--- src/rtl/matrix_op_executor.sv ---
// Matrix operation executor: transpose, add, scalar multiply and matrix multiply
// over a synchronous-read matrix store, one result element written per pass.
module matrix_op_executor #(
    parameter int DATA_W  = 8,
    parameter int MAX_DIM = 5,
    parameter int DIM_W   = 3,
    parameter int RES_W   = 19
) (
    input  logic              clk,
    input  logic              rst_n,
    input  logic              start_calc,
    input  logic [3:0]        op_type,
    input  logic [DIM_W-1:0]  a_rows,
    input  logic [DIM_W-1:0]  a_cols,
    input  logic [DIM_W-1:0]  b_rows,
    input  logic [DIM_W-1:0]  b_cols,
    input  logic [DATA_W-1:0] scalar,
    output logic              a_rd_en,
    output logic              b_rd_en,
    output logic [DIM_W-1:0]  a_rd_row,
    output logic [DIM_W-1:0]  a_rd_col,
    output logic [DIM_W-1:0]  b_rd_row,
    output logic [DIM_W-1:0]  b_rd_col,
    input  logic [DATA_W-1:0] a_rd_data,
    input  logic [DATA_W-1:0] b_rd_data,
    output logic              wr_en,
    output logic [DIM_W-1:0]  wr_row,
    output logic [DIM_W-1:0]  wr_col,
    output logic [RES_W-1:0]  wr_data,
    output logic [DIM_W-1:0]  res_rows,
    output logic [DIM_W-1:0]  res_cols,
    output logic              busy,
    output logic              calc_done,
    output logic              error
);

    localparam logic [2:0] S_IDLE  = 3'd0;
    localparam logic [2:0] S_CHECK = 3'd1;
    localparam logic [2:0] S_READ  = 3'd2;
    localparam logic [2:0] S_ACC   = 3'd3;
    localparam logic [2:0] S_WRITE = 3'd4;
    localparam logic [2:0] S_DONE  = 3'd5;
    localparam logic [2:0] S_ERR   = 3'd6;
    localparam logic [2:0] S_HOLD  = 3'd7;

    localparam logic [3:0] OP_TR  = 4'b0001;
    localparam logic [3:0] OP_ADD = 4'b0010;
    localparam logic [3:0] OP_SC  = 4'b0100;
    localparam logic [3:0] OP_MM  = 4'b1000;

    localparam logic [DIM_W-1:0] MAX_D = DIM_W'(MAX_DIM);

    logic [2:0]              state;
    logic                    start_q;
    logic [DIM_W-1:0]        i, j, k;
    logic signed [RES_W-1:0] acc;

    logic is_tr, is_add, is_sc, is_mm;
    logic start_pe;
    logic check_err;
    logic [DIM_W-1:0] nxt_rows, nxt_cols;
    logic [DIM_W-1:0] last_k;

    assign is_tr    = (op_type == OP_TR);
    assign is_add   = (op_type == OP_ADD);
    assign is_sc    = (op_type == OP_SC);
    assign is_mm    = (op_type == OP_MM);
    assign start_pe = start_calc & ~start_q;
    assign last_k   = a_cols - 1'b1;

    function automatic logic dim_ok(input logic [DIM_W-1:0] d);
        return (d != '0) && (d <= MAX_D);
    endfunction

    always_comb begin
        check_err = 1'b1;
        nxt_rows  = '0;
        nxt_cols  = '0;
        if (is_tr) begin
            check_err = !(dim_ok(a_rows) && dim_ok(a_cols));
            nxt_rows  = a_cols;
            nxt_cols  = a_rows;
        end else if (is_add) begin
            check_err = !(dim_ok(a_rows) && dim_ok(a_cols)) ||
                        (a_rows != b_rows) || (a_cols != b_cols);
            nxt_rows  = a_rows;
            nxt_cols  = a_cols;
        end else if (is_sc) begin
            check_err = !(dim_ok(a_rows) && dim_ok(a_cols));
            nxt_rows  = a_rows;
            nxt_cols  = a_cols;
        end else if (is_mm) begin
            check_err = !(dim_ok(a_rows) && dim_ok(a_cols) &&
                          dim_ok(b_rows) && dim_ok(b_cols)) ||
                        (a_cols != b_rows);
            nxt_rows  = a_rows;
            nxt_cols  = b_cols;
        end
    end

    // Operands and products sign-extended to the accumulator width
    logic signed [2*DATA_W-1:0] prod_ab, prod_as;
    logic signed [RES_W-1:0]    a_ext, b_ext, ab_ext, as_ext;

    assign prod_ab = $signed(a_rd_data) * $signed(b_rd_data);
    assign prod_as = $signed(a_rd_data) * $signed(scalar);
    assign a_ext   = {{(RES_W-DATA_W){a_rd_data[DATA_W-1]}}, a_rd_data};
    assign b_ext   = {{(RES_W-DATA_W){b_rd_data[DATA_W-1]}}, b_rd_data};
    assign ab_ext  = {{(RES_W-2*DATA_W){prod_ab[2*DATA_W-1]}}, prod_ab};
    assign as_ext  = {{(RES_W-2*DATA_W){prod_as[2*DATA_W-1]}}, prod_as};

    always_ff @(posedge clk or negedge rst_n) begin
        if (!rst_n) begin
            state    <= S_IDLE;
            start_q  <= 1'b0;
            i        <= '0;
            j        <= '0;
            k        <= '0;
            acc      <= '0;
            res_rows <= '0;
            res_cols <= '0;
        end else begin
            start_q <= start_calc;
            case (state)
                S_IDLE:  if (start_pe) state <= S_CHECK;
                S_CHECK: begin
                    res_rows <= nxt_rows;
                    res_cols <= nxt_cols;
                    i   <= '0;
                    j   <= '0;
                    k   <= '0;
                    acc <= '0;
                    if (!start_calc)    state <= S_IDLE;
                    else if (check_err) state <= S_ERR;
                    else                state <= S_READ;
                end
                S_READ:  state <= start_calc ? S_ACC : S_IDLE;
                S_ACC: begin
                    if (!start_calc) begin
                        state <= S_IDLE;
                    end else begin
                        if (is_tr)       acc <= a_ext;
                        else if (is_add) acc <= a_ext + b_ext;
                        else if (is_sc)  acc <= as_ext;
                        else if (is_mm)  acc <= acc + ab_ext;
                        if (is_mm && (k != last_k)) begin
                            k     <= k + 1'b1;
                            state <= S_READ;
                        end else begin
                            state <= S_WRITE;
                        end
                    end
                end
                S_WRITE: begin
                    if (!start_calc) begin
                        state <= S_IDLE;
                    end else begin
                        acc <= '0;
                        k   <= '0;
                        if (j == res_cols - 1'b1) begin
                            j <= '0;
                            if (i == res_rows - 1'b1) begin
                                state <= S_DONE;
                            end else begin
                                i     <= i + 1'b1;
                                state <= S_READ;
                            end
                        end else begin
                            j     <= j + 1'b1;
                            state <= S_READ;
                        end
                    end
                end
                S_DONE:  state <= S_HOLD;
                S_ERR:   state <= S_HOLD;
                S_HOLD:  if (!start_calc) state <= S_IDLE;
                default: state <= S_IDLE;
            endcase
        end
    end

    // Strobes and addresses decode from state so an asynchronous reset clears them at once
    assign busy      = (state != S_IDLE) && (state != S_HOLD);
    assign calc_done = (state == S_DONE);
    assign error     = (state == S_ERR);
    assign a_rd_en   = (state == S_READ);
    assign b_rd_en   = (state == S_READ) && (is_add || is_mm);
    assign a_rd_row  = a_rd_en ? (is_tr ? j : i) : '0;
    assign a_rd_col  = a_rd_en ? (is_tr ? i : (is_mm ? k : j)) : '0;
    assign b_rd_row  = b_rd_en ? (is_mm ? k : i) : '0;
    assign b_rd_col  = b_rd_en ? j : '0;
    assign wr_en     = (state == S_WRITE);
    assign wr_row    = wr_en ? i : '0;
    assign wr_col    = wr_en ? j : '0;
    assign wr_data   = wr_en ? acc : '0;

endmodule
--- config.mk ---
export PLATFORM = ihp-sg13g2
export DESIGN_NAME = matrix_op_executor
export DESIGN_NICKNAME = d
export VERILOG_FILES = /design/src/rtl/matrix_op_executor.sv
export SDC_FILE = /design/constraint.sdc
export NUM_CORES = 1
export LEC_CHECK = 0
export BUFFER_PORTS_ARGS = -buffer_cell sg13g2_buf_2
export CORE_MARGIN = 20
export CORE_UTILIZATION = 45
export DETAILED_ROUTE_END_ITERATION = 8
export GPL_TIMING_DRIVEN = 0
export SKIP_CTS_REPAIR_TIMING = 1
export SLEW_MARGIN = 20
export SYNTH_ARGS = -nofsm -noshare
export SYNTH_HDL_FRONTEND = slang
export SYNTH_SLANG_ARGS = --single-unit
--- constraint.sdc ---
create_clock -name clk -period 3.63 [get_ports clk]
set_clock_uncertainty 0.1 [all_clocks]
set_input_delay 0.5445 -clock clk [delete_from_list [all_inputs] [get_ports clk]]
set_output_delay 0.5445 -clock clk [all_outputs]
set_load 0.02 [all_outputs]
## Word level (Yosys, flattened, before mapping)

Cells that the tools add are included.
Widths: inputs -> output; s select.

| word-level totals | value |
|---|---|
| latch bits | 0 |
| input bits | 43 |
| memory bits (writable) | 0 |
| flip-flop bits (word level) | 38 |
| word-level logic and storage cells | 132 |
| output and inout bits | 49 |
| ROM bits | 0 |
| memories | 0 |

| operators by class | value |
|---|---|
| multiply operators | 2 |
| shifts and indexed selects | 0 |
| $add $sub $neg | 8 |
| equal/unequal tests | 26 |
| magnitude comparators | 4 |
| reduce and logical (&&, ||, !) cells | 30 |
| multiplexer cells | 52 |
| bitwise logic cells | 2 |
| div/mod/pow operators | 0 |

Operators by type and width:

| operator | number |
|---|---|
| $mux 19 | 7 |
| $mux 3 | 35 |
| $pmux 19 s3 | 1 |
| $mul 8x8->16 | 2 |
| $pmux 3 s7 | 1 |
| $add 19x16->19 | 1 |
| $reduce_bool 3->1 | 6 |
| $eq 3x3->1 const B | 4 |
| $le 3x3->1 const B | 4 |
| $ne 2x2->1 const B | 6 |
| $ne 3x3->1 | 4 |
| $pmux 3 s2 | 2 |
| $reduce_and 4->1 | 3 |
| $logic_and 1x1->1 | 10 |
| $add 3x1->3 const B | 3 |
| $add 8x8->9 | 1 |
| $pmux 3 s3 | 1 |
| $sub 3x1->3 const B | 3 |
| $eq 3x2->1 const B | 2 |
| $eq 3x3->1 | 2 |
| $ne 5x5->1 const B | 1 |
| $eq 4x1->1 const B | 1 |
| $eq 4x2->1 const B | 1 |
| $eq 4x3->1 const B | 1 |
| other kinds (14) | 22 |

## Logic depth before layout (Yosys ltp)

| logic depth | value |
|---|---|
| depth after elaboration | 14 |
| depth in mapped cells | 26 |
| depth with buffers taken out | 18 |

## Least setup slack after synthesis

Ideal clock, no wire load.

| timing path | value |
|---|---|
| path kind | input -> register |
| from | input a_rd_data[7] |
| to | register acc[12] |
| path slack | 348 ps |
| required time | 3392 ps |
| library setup time | 138 ps |
| data arrival time | 3044 ps |
| stages on the path | 24 |
| path through | buf_4 -> and2_1 -> buf_2 -> xor2_1 -> xnor2_1 -> xnor2_1 -> buf_2 -> a22oi_1 -> or3_1 -> buf_1 -> and4_1 -> nor4_2 -> buf_8 -> nor2_2 -> a221oi_1 -> and4_1 -> buf_4 -> o21ai_1 -> o21ai_1 -> xor2_1 -> nand2_1 -> o21ai_1 -> nand2_2 -> a221oi_1 |

| on the way | value |
|---|---|
| longest elaborated chain between the ends | 8 |

RTL lines:

| what | line | text |
|---|---|---|
| from (decl) | 24 | `input logic [DATA_W-1:0] a_rd_data,` |
| $mul 8x8->16 | 105 | `assign prod_ab = $signed(a_rd_data) * $signed(b_rd_data);` |
| $add 19x16->19 | 145 | `else if (is_mm) acc <= acc + ab_ext;` |
| $mux 19 | 145 |  |
| $mux 19 | 144 | `else if (is_sc) acc <= as_ext;` |
| $mux 19 | 143 | `else if (is_add) acc <= a_ext + b_ext;` |
| $mux 19 * | 142 | `if (is_tr) acc <= a_ext;` |
| $mux 19 * | 139 | `if (!start_calc) begin` |
| $pmux 19 s3 * | 124 | `case (state)` |
| to (signal assigned) | 142 |  |
| to (signal assigned) | 143 |  |
| to (signal assigned) | 144 |  |
| to (decl) | 56 | `logic signed [RES_W-1:0] acc;` |

Every way passes the cells marked *; elsewhere a longest branch is shown, timed or not. The select of a mux whose other input is x is not followed.
A chain may end at the register's enable or synchronous reset.

## Worst setup path in the final report

| timing path | value |
|---|---|
| from | input b_rd_data[0] |
| to | register acc[13] |

| on the way | value |
|---|---|
| longest elaborated chain between the ends | 8 |

RTL lines:

| what | line | text |
|---|---|---|
| from (decl) | 25 | `input logic [DATA_W-1:0] b_rd_data,` |
| $mul 8x8->16 | 105 |  |
| $add 19x16->19 | 145 |  |
| $mux 19 | 145 |  |
| $mux 19 | 144 |  |
| $mux 19 * | 143 |  |
| $mux 19 * | 142 |  |
| $mux 19 * | 139 |  |
| $pmux 19 s3 * | 124 |  |

Marks and branches as above.

==> run_results.csv <==
group,metric,value,unit
die,initial_core_util,45.93,%
run,maxCapViolations,0,
layout,final_util,53.16,%
critical_path,crit_required,3.57,ns
layout,fin_area,25130,µm²
placed_design,port-buffer-count,61,
global_route,grt_max_degree,9,
die,die-area,67410,µm²
clock_tree,clkTransAtPathRegs,0.03,ns
timing,drv_fanout,0,
critical_path,crit_path_start_kind,"primary input",
synthesis,ys_seq_elements,38,
placed_design,placed_cell_area,23030,µm²
timing,final_hold_viol_count,0,
global_route,grt_pass1_wl,88000,µm
placed_design,hpwl,47880,µm
power,powerDensity,265.4,nW/µm²
global_route,overflow,0,
min_path,min_path_type,"flip-flop to flip-flop",
timing,tns,-0.3107,ns
detailed_routing,drt_iter0_markers,993,
clock_tree,htreeDepth,3,
die,die_y,259.6,µm
synthesis,ys_seq_area_share,8.577,%
synthesis,yosysTopAreaCell,"xnor2_1",
timing,finalCritPeriodShare,102.6,%
critical_path,end_kind,"flip-flop",
timing,fin_ws,-0.09311,ns
layout,syn2layout_area_growth,15.75,%
global_route,antenna_found_initial,0,
detailed_routing,ant_nets,0,
synthesis,synth_flop_cell,"dfrbpq_1",
detailed_routing,wl_metal4,4600,µm
global_route,grt_pass1_vias,13510,
detailed_routing,wl_metal3,25060,µm
detailed_routing,drcViolationCount,0,
placed_design,dp_slack,-1.142,ns
clock_tree,tritoncts,"done",
clock_tree,clkLatencyLatePin,0.17,ns
critical_path,worst-endpoint-arrival,3.66,ns
die,die_w,259.6,µm
synthesis,yosysMostFrequentCell,"nand2_1",
timing,setup_viol,8,
synthesis,netlist.area_leader.share,13.91,%
clock_tree,clkSinkCount,38,
detailed_routing,wl_per_cell,25.65,µm
synthesis,syn-cell-area,21710,µm²
detailed_routing,routed_via_density,6.485,
synthesis,syn-num-nets,2045,
synthesis,synthTopCellsByArea,"xnor2_1 (14%), dfrbpq_1 (8.6%), o21ai_1 (8.1%), nand2_1 (7.9%), a21oi_1 (6.0%)",
layout,final_layout_size_suffix_gt1_share,13.76,%
timing,fin_crit,3.723,ns
min_path,hold_path_depth,2,
timing,rsz0062_at_grt,"true",
placed_design,routabilityCongestion,0.5258,
detailed_routing,metal2_length,29020,µm
die,fp-row-count,57,
global_route,grt_usage,10.80,%
detailed_routing,vias,14850,
outcome,violations,"setup timing",
outcome,status,"complete, but fails checks",
layout,fin_nets,2333,
timing,slew_headroom,83.17,%
timing,maxSlewViolCount,0,
clock_tree,cts_root_buf,"buf_8",
timing,worst_pin_slew,0.4221,ns
synthesis,synthCells,2002,
critical_path,path_max_fanout,8,
synthesis,avgSynthCellArea,10.84,µm²
detailed_routing,wl,58750,µm
die,num_io_pins,92,
timing,max_freq,268.6,MHz
clock_tree,numCtsBuffers,9,
detailed_routing,first_pass_iters,4,
synthesis,post_synth_num_cell_types,35,
die,core,47260,µm²
synthesis,synthTopCellsByCount,"nand2_1 (236), xnor2_1 (208), o21ai_1 (194)",
critical_path,reg2regPathDepth,24,
power,p_leak,1511,nW
power,peakVddDrop,15.72,mV
critical_path,critical_path_class,"primary input to flip-flop",
layout,n_fill_cell,2914,
synthesis,yosys_warnings,1,
clock_tree,cts_buffer_depth,2,
layout,num_antenna_cells,0,
timing,whs,0.2456,ns
die,taps,0,
-- critical path: stages --
cell and delay, ns:
buf_8 0.06, buf_8 0.07, buf_4 0.11, buf_8 0.09
buf_8 0.08, a21oi_1 0.06, o21ai_1 0.19, xnor2_1 0.15
xnor2_1 0.14, xnor2_1 0.21, xnor2_1 0.14, buf_2 0.13
a221oi_1 0.08, or2_1 0.17, buf_8 0.10, a221oi_1 0.12
buf_2 0.12, and4_1 0.17, buf_8 0.08, o21ai_1 0.14
o21ai_1 0.20, mux2_1 0.21, nand2_2 0.05, a21oi_2 0.06
o21ai_1 0.10, a22oi_1 0.08
-- placed cells by master (no fill, tap or decap), types with 2 or more instances in the layout --
| cell type | count |
|---|---|
| a221oi_1 | 45 |
| buf_4 | 64 |
| a22oi_1 | 71 |
| or2_1 | 27 |
| a21oi_2 | 12 |
| nor4_1 | 17 |
| and2_1 | 88 |
| o21ai_1 | 194 |
| nor4_2 | 3 |
| nor3_1 | 43 |
| nor2b_2 | 2 |
| or3_1 | 9 |
| and2_2 | 4 |
| buf_16 | 9 |
| and4_1 | 12 |
| buf_8 | 50 |
| a21oi_1 | 132 |
| nor2_1 | 152 |
| nand3_1 | 69 |
| nor3_2 | 5 |
| xor2_1 | 70 |
| dfrbpq_1 | 38 |
| buf_2 | 139 |
| nand3b_1 | 19 |
| or4_1 | 6 |
| nand2_2 | 11 |
| nand2b_1 | 35 |
| nand2_1 | 227 |
| a21o_1 | 46 |
| nand4_1 | 39 |
| nor2_2 | 10 |
| inv_1 | 67 |
| mux2_1 | 28 |
| buf_1 | 286 |
| and3_1 | 15 |
| nor2b_1 | 32 |
| xnor2_1 | 208 |
-- registers in the layout, summed over array words and instances (netlist names) --
name,count
res_cols,3
state,3
k,3
acc,19
j,3
res_rows,3
start_q,1
i,3
-- final timing paths --
| check | from | slack (ns) | to |
|---|---|---|---|
| setup / recovery | b_rd_data[0] | -0.09 | acc[13] |
| hold / removal | res_rows[2] | 0.25 | res_rows[2] |
| setup reg to reg | acc[1] | 0.18 | acc[13] |
| hold reg to reg | res_rows[2] | 0.25 | res_rows[2] |
| max in group asynchronous | rst_n | 2.21 | acc[11] |
| min in group asynchronous | rst_n | 0.65 | i[2] |
-- metal layers --
layer / track usage [%] / part of all wire [%] / vias up
Metal1: - / - / 7363
Metal3: 16.80 / 43 / 696
Metal5: 0 / 0.12 / -
Metal2: 26.86 / 49 / 6775
Metal4: 0.6638 / 7.8 / 16
-- cell type report --
class                   instances  area [µm²]  share of cell area [%]
plain buffers                 246        2725                   10.85
clock buffers                   9       212.3                  0.8449
clock inverters                 2       10.89                 0.04333
inverters                      67       372.0                   1.480
multi-input cells            1635       17030                   67.77
flip-flops and latches         38        1862                   7.409
repair buffers                293        2916                   11.60
-- per-stage QoR --
stage / std cells / power [mW]
final: 2290 / 6.669
after global routing: 2290 / 7.245
after CTS: 2180 / 6.124
after detailed placement: 2169 / 5.785
after global placement: 2063 / 5.638
after floorplan: 2002 / 4.613
-- where the power goes --
part	total, mW	internal (mW)	switching, mW
clock network	0.312	0.184	0.127
registers	0.838	0.801	0.0365
logic	5.52	2.40	3.12
total	6.67	3.39	3.28
-- cells by family (layout without fill, tap and decap cells) --
group	count (synthesis)	count (layout)	synth area share (%)
AND/OR/NAND/NOR	827	827	33.12
AO/OA/AOI/OAI	501	501	23.46
buffers and inverters	329	617	13.83
XOR/XNOR	278	278	18.59
flip-flops	38	38	8.577
multiplexers	29	29	2.424
(Power assumes the default switching activity.)
